==> config.mk <==
export PLATFORM = asap7
export DESIGN_NAME = logic_unit_fifo
export DESIGN_NICKNAME = d
export VERILOG_FILES = /design/src/rtl/logic_unit_fifo.sv
export SDC_FILE = /design/constraint.sdc
export NUM_CORES = 1
export LEC_CHECK = 0
export BUFFER_PORTS_ARGS = -buffer_cell BUFx4_ASAP7_75t_R
export CELL_PAD_IN_SITES_DETAIL_PLACEMENT = 2
export CELL_PAD_IN_SITES_GLOBAL_PLACEMENT = 2
export CORE_MARGIN = 1
export CORE_UTILIZATION = 39
export CORNER = BC
export CTS_BUF_LIST = BUFx8_ASAP7_75t_R
export DETAILED_ROUTE_END_ITERATION = 10
export GPL_TIMING_DRIVEN = 0
export PLACE_DENSITY = 0.9
export SYNTH_ARGS = -nofsm -noshare
export SYNTH_HDL_FRONTEND = slang
export SYNTH_SLANG_ARGS = --single-unit
==> constraint.sdc <==
# times in ps, capacitances in fF
create_clock -name clk -period 240 [get_ports clk]
set_input_delay 24 -clock clk [delete_from_list [all_inputs] [get_ports clk]]
set_output_delay 24 -clock clk [all_outputs]
set_load 2 [all_outputs]
==> src/rtl/logic_unit_fifo.sv <==
// Registered bitwise logic unit feeding a DEPTH-entry result FIFO with zero/parity flags.
// Optional accepted-op counter enabled by defining LOGIC_UNIT_STATS_EN.
module logic_unit_fifo #(
   parameter int unsigned WIDTH = 8,
   parameter int unsigned DEPTH = 4,
   parameter int unsigned CNT_W = 16
) (
   input  logic             clk,
   input  logic             rst_n,
   input  logic             in_valid,
   output logic             in_ready,
   input  logic [WIDTH-1:0] in_a,
   input  logic [WIDTH-1:0] in_b,
   input  logic [2:0]       in_op,
   output logic             out_valid,
   input  logic             out_ready,
   output logic [WIDTH-1:0] out_result,
   output logic             out_zero,
   output logic             out_parity
`ifdef LOGIC_UNIT_STATS_EN
   ,
   output logic [CNT_W-1:0] op_count
`endif
);

   localparam int unsigned AW       = (DEPTH > 1) ? $clog2(DEPTH) : 1;
   localparam logic [AW:0] FULL_CNT = (AW+1)'(DEPTH);

   if (WIDTH < 1 || WIDTH > 64 || DEPTH < 2 || (DEPTH & (DEPTH - 1)) != 0 || CNT_W < 1)
   begin : g_param_check
      $error("logic_unit_fifo: illegal parameter set");
   end

   logic [WIDTH+1:0] r_mem [DEPTH];
   logic [AW-1:0]    r_wr_ptr;
   logic [AW-1:0]    r_rd_ptr;
   logic [AW:0]      r_count;

   logic [WIDTH-1:0] w_result;
   logic [WIDTH+1:0] w_entry;
   logic [WIDTH+1:0] w_head;
   logic             w_push;
   logic             w_pop;

   always_comb begin
      w_result = '0;
      case (in_op)
         3'd0: w_result = in_a & in_b;
         3'd1: w_result = in_a | in_b;
         3'd2: w_result = ~(in_a & in_b);
         3'd3: w_result = ~(in_a | in_b);
         3'd4: w_result = in_a ^ in_b;
         3'd5: w_result = ~(in_a ^ in_b);
         3'd6: w_result = ~in_a;
         3'd7: w_result = in_a;
      endcase
   end

   // Entry layout: {parity, zero, result}
   assign w_entry = {^w_result, ~|w_result, w_result};

   assign in_ready  = (r_count != FULL_CNT);
   assign out_valid = (r_count != '0);
   assign w_push    = in_valid && in_ready;
   assign w_pop     = out_valid && out_ready;

   // Storage is unreset; outputs are masked while empty so reset values stay zero.
   assign w_head     = r_mem[r_rd_ptr];
   assign out_result = out_valid ? w_head[WIDTH-1:0] : '0;
   assign out_zero   = out_valid && w_head[WIDTH];
   assign out_parity = out_valid && w_head[WIDTH+1];

   always_ff @(posedge clk) begin
      if (w_push) begin
         r_mem[r_wr_ptr] <= w_entry;
      end
   end

   always_ff @(posedge clk or negedge rst_n) begin
      if (!rst_n) begin
         r_wr_ptr <= '0;
         r_rd_ptr <= '0;
         r_count  <= '0;
      end else begin
         if (w_push) begin
            r_wr_ptr <= r_wr_ptr + 1'b1;
         end
         if (w_pop) begin
            r_rd_ptr <= r_rd_ptr + 1'b1;
         end
         case ({w_push, w_pop})
            2'b10:   r_count <= r_count + 1'b1;
            2'b01:   r_count <= r_count - 1'b1;
            default: r_count <= r_count;
         endcase
      end
   end

`ifdef LOGIC_UNIT_STATS_EN
   logic [CNT_W-1:0] r_op_count;

   always_ff @(posedge clk or negedge rst_n) begin
      if (!rst_n) begin
         r_op_count <= '0;
      end else if (w_push && (r_op_count != '1)) begin
         r_op_count <= r_op_count + 1'b1;
      end
   end

   assign op_count = r_op_count;
`endif

endmodule

==> results.txt, run 1 <==
Worst R2R Path Depth -> 8
TritonCTS clock tree -> built
RSZ-0062 raised after global routing -> no
Yosys top cell area share -> 0.2282
Crit path DAT -> 260 ps
Final Util -> 0.4463
Clock transition at the registers of the reported paths -> 13 ps
CTS buffer count -> 5
WL final -> 1071 µm
Distinct cells, synth -> 33
Gr ovfl total -> 0
Total GRT Usage -> 0.07398
Fraction of layout instances using a drive strength above 1 -> 0.4183
CTS Root Cell -> BUFx8
Cell accounting for the most synthesized area -> DFFHQNx1
Worst-Margin Slew -> 54.96 ps
Clk sinks -> 47
Hold crit path type -> in -> async
Core area -> 129.2 µm²
Post-synthesis instance total -> 406
Crit path from -> r_count[0]
Maximum clock path buffer count -> 2
DRT iter0 DRCs -> 75
Die W -> 13.45 µm
Final std cells w/o fill -> 531
FF-to-FF Start -> r_count[0]
H-tree depth -> 2
TritonRoute pass-1 iters -> 4
Pre-CTS WS -> -17.04 ps
FF-to-FF End -> r_mem[1][9]
Placed Cells -> 522
Fill count -> 828
IO Count -> 35
Yosys reg bits -> 47
Die area -> 180.8 µm²
Seq/Total Area, Yosys -> 0.2801
Area post-placement -> 56.48 µm²
Dpl hpwl -> 858.7 µm
Vias in the first global route -> 3682
Synthesized area -> 51.12 µm²
Hold slack -> 10.21 ps
Skew-Pair Late Insertion Delay -> 37 ps
Final setup vio count -> 0
Row count -> 42
Antenna-violating nets left -> 0
Per-cell routed wire length -> 2.017 µm
Crit Path Category -> reg -> reg
Die Ht -> 13.45 µm
CP Capture Type -> flop
Drt via density -> 6.785
Post-route design area -> 57.66 µm²
Maximum VDD drop -> 0.007439 V
PD cells -> 33460 mW/mm²
Initial Util -> 0.3956
Setup Buffers After CTS -> 0
Leak -> 0.03294 µW
Min cycle time layout -> 230.7 ps
GPL Wtd Cong -> 0.5090
Max-slew violations -> 0
# hold bufs at CTS -> 2
Min setup slack post-route -> 9.258 ps
Crit share post-route -> 0.9614
R2R setup slack -> 9 ps
Resize count post-CTS -> 0
Relative slew slack -> 0.8282
Syn. warnings -> 1
PortBufs -> 26
CP required -> 269 ps
Nets -> 470
Status -> complete, no violations
Residual DRC count -> 0
Syn-to-layout area delta -> 12.81%
Skew final -> 1.795 ps
Worst setup SP type -> flop
Mapped Avg Cell Area -> 0.1259 µm²
Hold Fails Final Rpt -> 0
Pin count of the biggest net entering global routing -> 15
ANT cells -> 0
Max-cap violations -> 0
Global-route wire length before repair -> 1745 µm
Fmax achieved -> 4334 MHz
Largest cells by area after synthesis -> DFFHQNx1, NAND2x1, OA21x2
Via count -> 3603
Worst Path Max Fanout -> 10
registers in the layout, indices dropped and copies added, names as in the netlist:
name / flops
r_wr_ptr: 2
r_count: 3
r_rd_ptr: 2
r_mem: 40
synth_stat cells (all sizes together):
cell type  number
AOI221          7
TIEHI           1
OA31            4
NAND2          76
AOI21           6
OR4             4
AND2            2
OR3            12
OR2             3
XOR2            1
AO21           12
AND3            6
MAJ             2
DFFASRHQN       7
INV            40
OA21           57
AOI211          3
AO22            6
OA211          28
AO221           8
OR5             1
AO211           8
XNOR2          14
DFFHQN         40
NOR2           13
BUF            32
OAI21          13
final cells by class:
cell class                 instances  area, µm²  area share
tap                               84      2.449     0.04248
tie                                7     0.3062    0.005310
timing repair buffer              28      2.799     0.04855
sequential                        47      14.32      0.2483
clock buffer                       5     0.8748     0.01517
buffer                            32      2.668     0.04627
clock inverter                     2     0.1604    0.002781
inverter                          40      1.750     0.03034
multi-input combinational        286      32.34      0.5608
layer usage:
metal  GRT usage  up-vias  routed length, µm
M1             -     1475                  -
M4       0.01331       15                 45
M7             0        -                  0
M6             0        0                  0
M2        0.1608     2013                441
M5       0.01740        0                 19
M3        0.1640      100                565
where the power goes:
group | total (µW) | internal [µW] | leakage, µW | switching (µW)
Clock | 201 | 99.5 | 0.000875 | 102
Combinational | 1070 | 613 | 0.0255 | 458
Sequential | 657 | 535 | 0.00660 | 121
through the flow:
stage	TNS (ps)	total power, µW
finish	0	1929
global route	0	2001
CTS	0	1944
detailed placement	-77.31	1745
global placement	-59.52	1720
floorplan	0	1510
critical path, stage by stage, from the launching register on:
cell and delay, ps:
DFFASRHQNx1 59, NAND2x1 19, OR2x2 18, BUFx2 17, NAND2x1 17, OR3x1 27
BUFx2 30, NAND2x1 13, OA31x2 22
cells by family (layout without fill, tap and decap cells):
family,after synthesis,in the layout,share of synthesized area
AO/OA/AOI/OAI,152,152,0.3716
XOR/XNOR,15,15,0.04820
adder cells (fa/ha/maj),2,2,0.005134
buffers and inverters,72,107,0.08642
flip-flops,47,47,0.2801
other,1,7,0.0008557
AND/OR/NAND/NOR,117,117,0.2076
cell usage in the layout (no fill, tap or decap), types with 7 or more instances in the layout:
cell,Yosys,layout
NAND2x1,76,76
OR3x1,12,12
NOR2x1,8,8
INVx1,40,40
BUFx4,0,26
AOI221x1,7,7
DFFASRHQNx1,7,7
TIEHIx1,1,7
DFFHQNx1,40,40
BUFx2,27,29
XNOR2x2,10,10
OA211x2,28,28
AO21x1,12,12
AO211x2,8,8
OAI21x1,13,13
AO221x1,8,8
OA21x2,57,57
worst max path at each step:
stage / to / depth (start not counted)
detailed placement: r_mem[3][9] / 8
global route: r_mem[1][9] / 8
CTS: r_mem[1][9] / 8
global placement: r_mem[3][9] / 8
finish: r_mem[1][9] / 8
floorplan: r_mem[1][9] / 9
Note: power is estimated with default switching activity, not from simulation.
==> run 2, diff against run 1 <==
CORE_UTILIZATION = 30   (was 39)
PLACE_DENSITY = 0.75   (was 0.9)
==> run 2 against run 1 <==
Compared with the run above:
- critical path depth is the same
- hold slack lost 0.83 ps
- register-to-register slack improved by 2 ps
- worst setup slack improved by 2.3 ps
- cell area increased by 0.66%
- sequential power is essentially flat
- combinational power about the same
- global-route usage is 1.1 points lower
- largest cell class unchanged
- largest power group unchanged
==> results.txt, run 2 (same netlist as run 1, synthesis figures left out) <==
WL M3 -> 586 µm
Max-cap violations -> 0
Maximum VDD drop -> 0.007930 V
Crit Path Category -> reg -> reg
TritonCTS clock tree -> built
WL final -> 1149 µm
Pin count of the biggest net entering global routing -> 15
Min setup slack post-route -> 11.57 ps
Hold crit path type -> in -> async
PD cells -> 33540 mW/mm²
Die area -> 226.6 µm²
Row count -> 48
Max reg flops -> 40
Gr ovfl total -> 0
Total GRT Usage -> 0.06302
Via count -> 3647
Skew-Pair Late Insertion Delay -> 37 ps
M2 wire length -> 490 µm
Slowest CP cell -> DFFASRHQNx1
Clock transition at the registers of the reported paths -> 14 ps
Relative slew slack -> 0.8262
DRT iter0 DRCs -> 79
Most common cell after layout, fill and taps aside -> NAND2x1
CP Capture Type -> flop
Worst setup SP type -> flop
Worst Path Max Fanout -> 10
IO Count -> 35
PortBufs -> 26
Status -> complete, no violations
Final setup vio count -> 0
CTS buffer count -> 5
Pre-CTS WS -> -20.24 ps
ANT cells -> 0
Resize count post-CTS -> 0
Max-slew violations -> 0
Clk sinks -> 47
Min cycle time layout -> 228.4 ps
Nets -> 470
Skew final -> 2.221 ps
H-tree depth -> 2
Die Ht -> 15.05 µm
TNS Setup -> 0 ps
Most frequent cells in the layout -> NAND2x1, OA21x2, INVx1
TritonRoute pass-1 iters -> 4
Hold Fails Final Rpt -> 0
Leak -> 0.03294 µW
Max incr delay on CP -> 59 ps
Dpl hpwl -> 866.6 µm
GPL Wtd Cong -> 0.5309
Top reg by flops -> r_mem
CTS Root Cell -> BUFx8
Maximum clock path buffer count -> 2
Residual DRC count -> 0
Fmax achieved -> 4378 MHz
Critical-path cell list -> NAND2x1, OR2x2, BUFx2, NAND2x1, OR3x1, BUFx2, NAND2x1, OA31x2
Initial Util -> 0.3031
Top Registers -> r_mem (40), r_count (3)
RSZ-0062 raised after global routing -> no
Core area -> 168.7 µm²
Most used cell, CP -> NAND2x1
Crit share post-route -> 0.9518
Syn-to-layout area delta -> 13.55%
Die W -> 15.05 µm
Crit path DAT -> 260 ps
WL M4 -> 57 µm
Vias in the first global route -> 3769
Fraction of layout instances using a drive strength above 1 -> 0.4174
Drt via density -> 6.704
Worst-Margin Slew -> 55.61 ps
CP required -> 271 ps
Per-cell routed wire length -> 2.112 µm
Global-route wire length before repair -> 1863 µm
Antenna-violating nets left -> 0
run 2: cell types whose count changed in the layout (fill, tap and decap cells not counted), sizes merged:
cell,change
INV,+1
run 2: metal layers:
| layer | track usage | vias up | share of wire |
|---|---|---|---|
| M4 | 0.01392 | 16 | 0.050 |
| M6 | 0 | 0 | 0 |
| M1 | - | 1475 | - |
| M3 | 0.1371 | 105 | 0.51 |
| M7 | 0 | - | 0 |
| M5 | 0.009783 | 0 | 0.012 |
| M2 | 0.1416 | 2051 | 0.43 |
run 2: timing repair:
item / in CTS / in global routing
hold buffers: 2 / 0
hold endpoints to repair: 7 / 0
setup buffers: 0 / 0
run 2: final cells by class:
class | instances | area, µm²
fill | 971 | 110.6
multi-input combinational | 286 | 32.34
sequential | 47 | 14.32
timing repair buffer | 28 | 2.799
tap | 96 | 2.799
buffer | 32 | 2.668
inverter | 40 | 1.750
clock buffer | 5 | 0.8748
tie | 7 | 0.3062
clock inverter | 3 | 0.1895
run 2: final timing paths:
path / slack, ps / cells past startpoint / from / to
setup / recovery: 12 / 8 / r_count[0] / r_mem[1][9]
hold / removal: 9 / 3 / rst_n / r_count[1]
setup reg to reg: 12 / 8 / r_count[0] / r_mem[1][9]
hold reg to reg: 45 / 2 / r_mem[2][8] / r_mem[2][8]
max in group asynchronous: 219 / 3 / rst_n / r_wr_ptr[1]
min in group clk: 21 / 4 / out_ready / r_count[2]
run 2: where the power goes:
part           total [µW]  internal, µW  switching (µW)
logic                1090           614             473
clock network         205           100             105
registers             655           535             120
total                1950          1250             697
run 2: worst max-delay path: cells and delay by family (launching register included):
kind                   cells  cell delay [ps]
DFF                        1               59
buffers and inverters      2               46
AOI/OAI and AO/OA          1               22
and+or+nand+nor            5               91
run 2: through the flow:
stage	hold slack [ps]	util	instances	area (µm²)	total power, µW
after detailed placement	28.27	0.3370	534	56.83	1759
after floorplan	7.097	-	412	51.38	1510
after global routing	10.07	0.3441	544	58.04	2020
after CTS	9.295	0.3441	544	58.04	1961
final	9.375	0.3441	544	58.04	1947
after global placement	28.11	0.3370	534	56.83	1743
==> run 3, diff against run 2 <==
ABC_AREA = 1   (was not set)
==> run 3 against run 2 <==
Compared with the run above:
- critical path depth is the same
- die area decreased by 0.23%
- clock power is 8% higher
- first-iteration DRC count down 47%
- global-route usage decreased by 0.079 points
- sequential cell count is the same
- largest power group unchanged
==> results.txt, run 3 <==
Min cycle time layout -> 226.1 ps
Crit path DAT -> 253 ps
Row count -> 47
Top reg by flops -> r_mem
Antenna-violating nets left -> 0
Leak -> 0.03351 µW
Maximum VDD drop -> 0.007967 V
Mapped Avg Cell Area -> 0.1241 µm²
PD cells -> 37360 mW/mm²
WL final -> 1110 µm
RSZ-0062 raised after global routing -> no
Core area -> 164.5 µm²
Crit Path Category -> reg -> reg
Nets -> 474
TNS Setup -> 0 ps
Worst Path Max Fanout -> 10
Max-slew violations -> 0
DRT iter0 DRCs -> 42
Ys async rst share -> 0.1489
Hold crit path type -> in -> async
Post-route design area -> 57.94 µm²
Crit share post-route -> 0.9422
Max-cap violations -> 0
Yosys top cell area share -> 0.2288
Post-synthesis instance total -> 411
Seq/Total Area, Yosys -> 0.2808
Max reg flops -> 40
Global-route wire length before repair -> 1799 µm
Die area -> 226.1 µm²
Yosys reg bits -> 47
Critical-path cell list -> INVx1, OR3x1, BUFx2, AND3x1, AND2x2, INVx2, AND2x2, AOI21x1
Die Ht -> 15.04 µm
ANT cells -> 0
CP required -> 267 ps
Most common cell after layout, fill and taps aside -> OAI21x1
Top Registers -> r_mem (40), r_count (3)
CTS Root Cell -> BUFx8
Fmax achieved -> 4422 MHz
Cell-internal power -> 1329 µW
IO Count -> 35
Largest cells by area after synthesis -> DFFHQNx1, OAI21x1, AO21x1
H-tree depth -> 2
Distinct cells, synth -> 26
Min setup slack post-route -> 13.87 ps
Worst-Margin Slew -> 80.68 ps
Most frequent cells in the layout -> OAI21x1, AO21x1, NAND2x1
Clock share of power -> 0.102
Total GRT Usage -> 0.06223
Gr ovfl total -> 0
Dpl hpwl -> 863.6 µm
Maximum clock path buffer count -> 2
Area post-placement -> 56.54 µm²
Die W -> 15.04 µm
CP Capture Type -> flop
Drt via density -> 6.458
Pin count of the biggest net entering global routing -> 15
Via count -> 3526
PortBufs -> 25
Ys flop type -> DFFHQNx1
Top post-synthesis cells by count -> OAI21x1, AO21x1, NAND2x1
Combinational power share -> 0.582
Clock transition at the registers of the reported paths -> 14 ps
Syn. warnings -> 1
Pre-CTS WS -> -16.07 ps
Per-cell routed wire length -> 2.033 µm
CTS buffer count -> 5
Most common cell in the netlist -> OAI21x1
Worst setup SP type -> flop
TritonCTS clock tree -> built
Initial Util -> 0.3100
Residual DRC count -> 0
Sw Pwr -> 835.3 µW
Cell accounting for the most synthesized area -> DFFHQNx1
Relative slew slack -> 0.7479
Synthesized area -> 50.99 µm²
Slowest CP cell -> DFFASRHQNx1
Status -> complete, no violations
Seq pwr share -> 0.316
Syn-to-layout area delta -> 13.64%
TritonRoute pass-1 iters -> 4
Most used cell, CP -> AND2x2
Switching portion of total power -> 0.3859
Fraction of layout instances using a drive strength above 1 -> 0.2765
Skew-Pair Late Insertion Delay -> 38 ps
Vias in the first global route -> 3641
GPL Wtd Cong -> 0.5199
Skew final -> 2.406 ps
Clk sinks -> 47
Hold Fails Final Rpt -> 0
Power Total -> 2164 µW
Max incr delay on CP -> 51 ps
Final setup vio count -> 0
==> run 3: cell count changes after synthesis, sizes merged, moves of 10 or more <==
cell	previous run	this run
INV	40	26
XOR2	1	21
OA21	57	1
OR3	12	1
AO21	12	74
OAI21	13	80
AOI21	6	18
AND2	2	13
NAND2	76	66
OA211	28	0
==> run 3: stage by stage <==
step / std cells / hold WS, ps / util
after floorplan: 417 / 7.097 / -
after global placement: 536 / 28.16 / 0.3438
after detailed placement: 536 / 28.28 / 0.3438
after CTS: 546 / 9.446 / 0.3522
after global routing: 546 / 9.537 / 0.3523
final: 546 / 8.944 / 0.3523
==> run 3: logic make-up after synthesis <==
logic type                share of synthesized area
xor gates and xnor gates                    0.09808
other                                     0.0008579
AOI/OAI and AO/OA                            0.3532
and+or+nand+nor                              0.2002
buffers and inverters                       0.06691
DFF                                          0.2808
==> run 3: worst max-delay path: cells and delay by family, from the launching register on <==
| kind | cells | cell delay [ps] |
|---|---|---|
| AO/OA/AOI/OAI | 1 | 9 |
| flip-flops | 1 | 51 |
| buffers and inverters | 3 | 52 |
| AND/OR/NAND/NOR | 4 | 100 |
==> run 3: layout make-up <==
| class | instances | area [µm²] |
|---|---|---|
| fillers | 976 | 106.5 |
| clock buffers | 6 | 1.050 |
| plain buffers | 26 | 2.172 |
| clock inverters | 2 | 0.1458 |
| well taps | 94 | 2.741 |
| flip-flops and latches | 47 | 14.32 |
| repair buffers | 27 | 2.697 |
| inverters | 26 | 1.298 |
| multi-input cells | 311 | 33.21 |
| tie cells | 7 | 0.3062 |
==> run 3: final timing paths <==
path                        startpoint           to  slack (ps)  cells past startpoint
min in group clk              in_valid  r_wr_ptr[0]          27                      3
min                              rst_n  r_wr_ptr[0]           9                      3
max reg2reg                 r_count[0]  r_mem[0][8]          14                      8
max in group asynchronous        rst_n  r_rd_ptr[0]         219                      3
max                         r_count[0]  r_mem[0][8]          14                      8
min reg2reg                r_mem[2][2]  r_mem[2][2]          43                      2
==> run 3: per-layer routing <==
layer / share of wire / track usage / wire length, µm
M7: 0 / 0 / 0
M6: 0 / 0 / 0
M3: 0.52 / 0.1338 / 580
M5: 0.019 / 0.01176 / 21
M2: 0.42 / 0.1403 / 465
M4: 0.038 / 0.01322 / 42
==> run 3: power by group through the flow <==
stage / logic [µW] / registers (µW) / clock network (µW)
floorplan: 1010 / 680 / 0
global placement: 1250 / 692 / 0
detailed placement: 1270 / 696 / 0
CTS: 1270 / 685 / 223
global route: 1320 / 695 / 233
finish: 1260 / 684 / 221
==> run 3: timing repair <==
action	CTS	global route
pin swaps	0	0
resized for setup	3	1
endpoints found under the hold margin	7	0
setup endpoints to repair	5	2
setup buffers	0	0
hold buffers	2	0
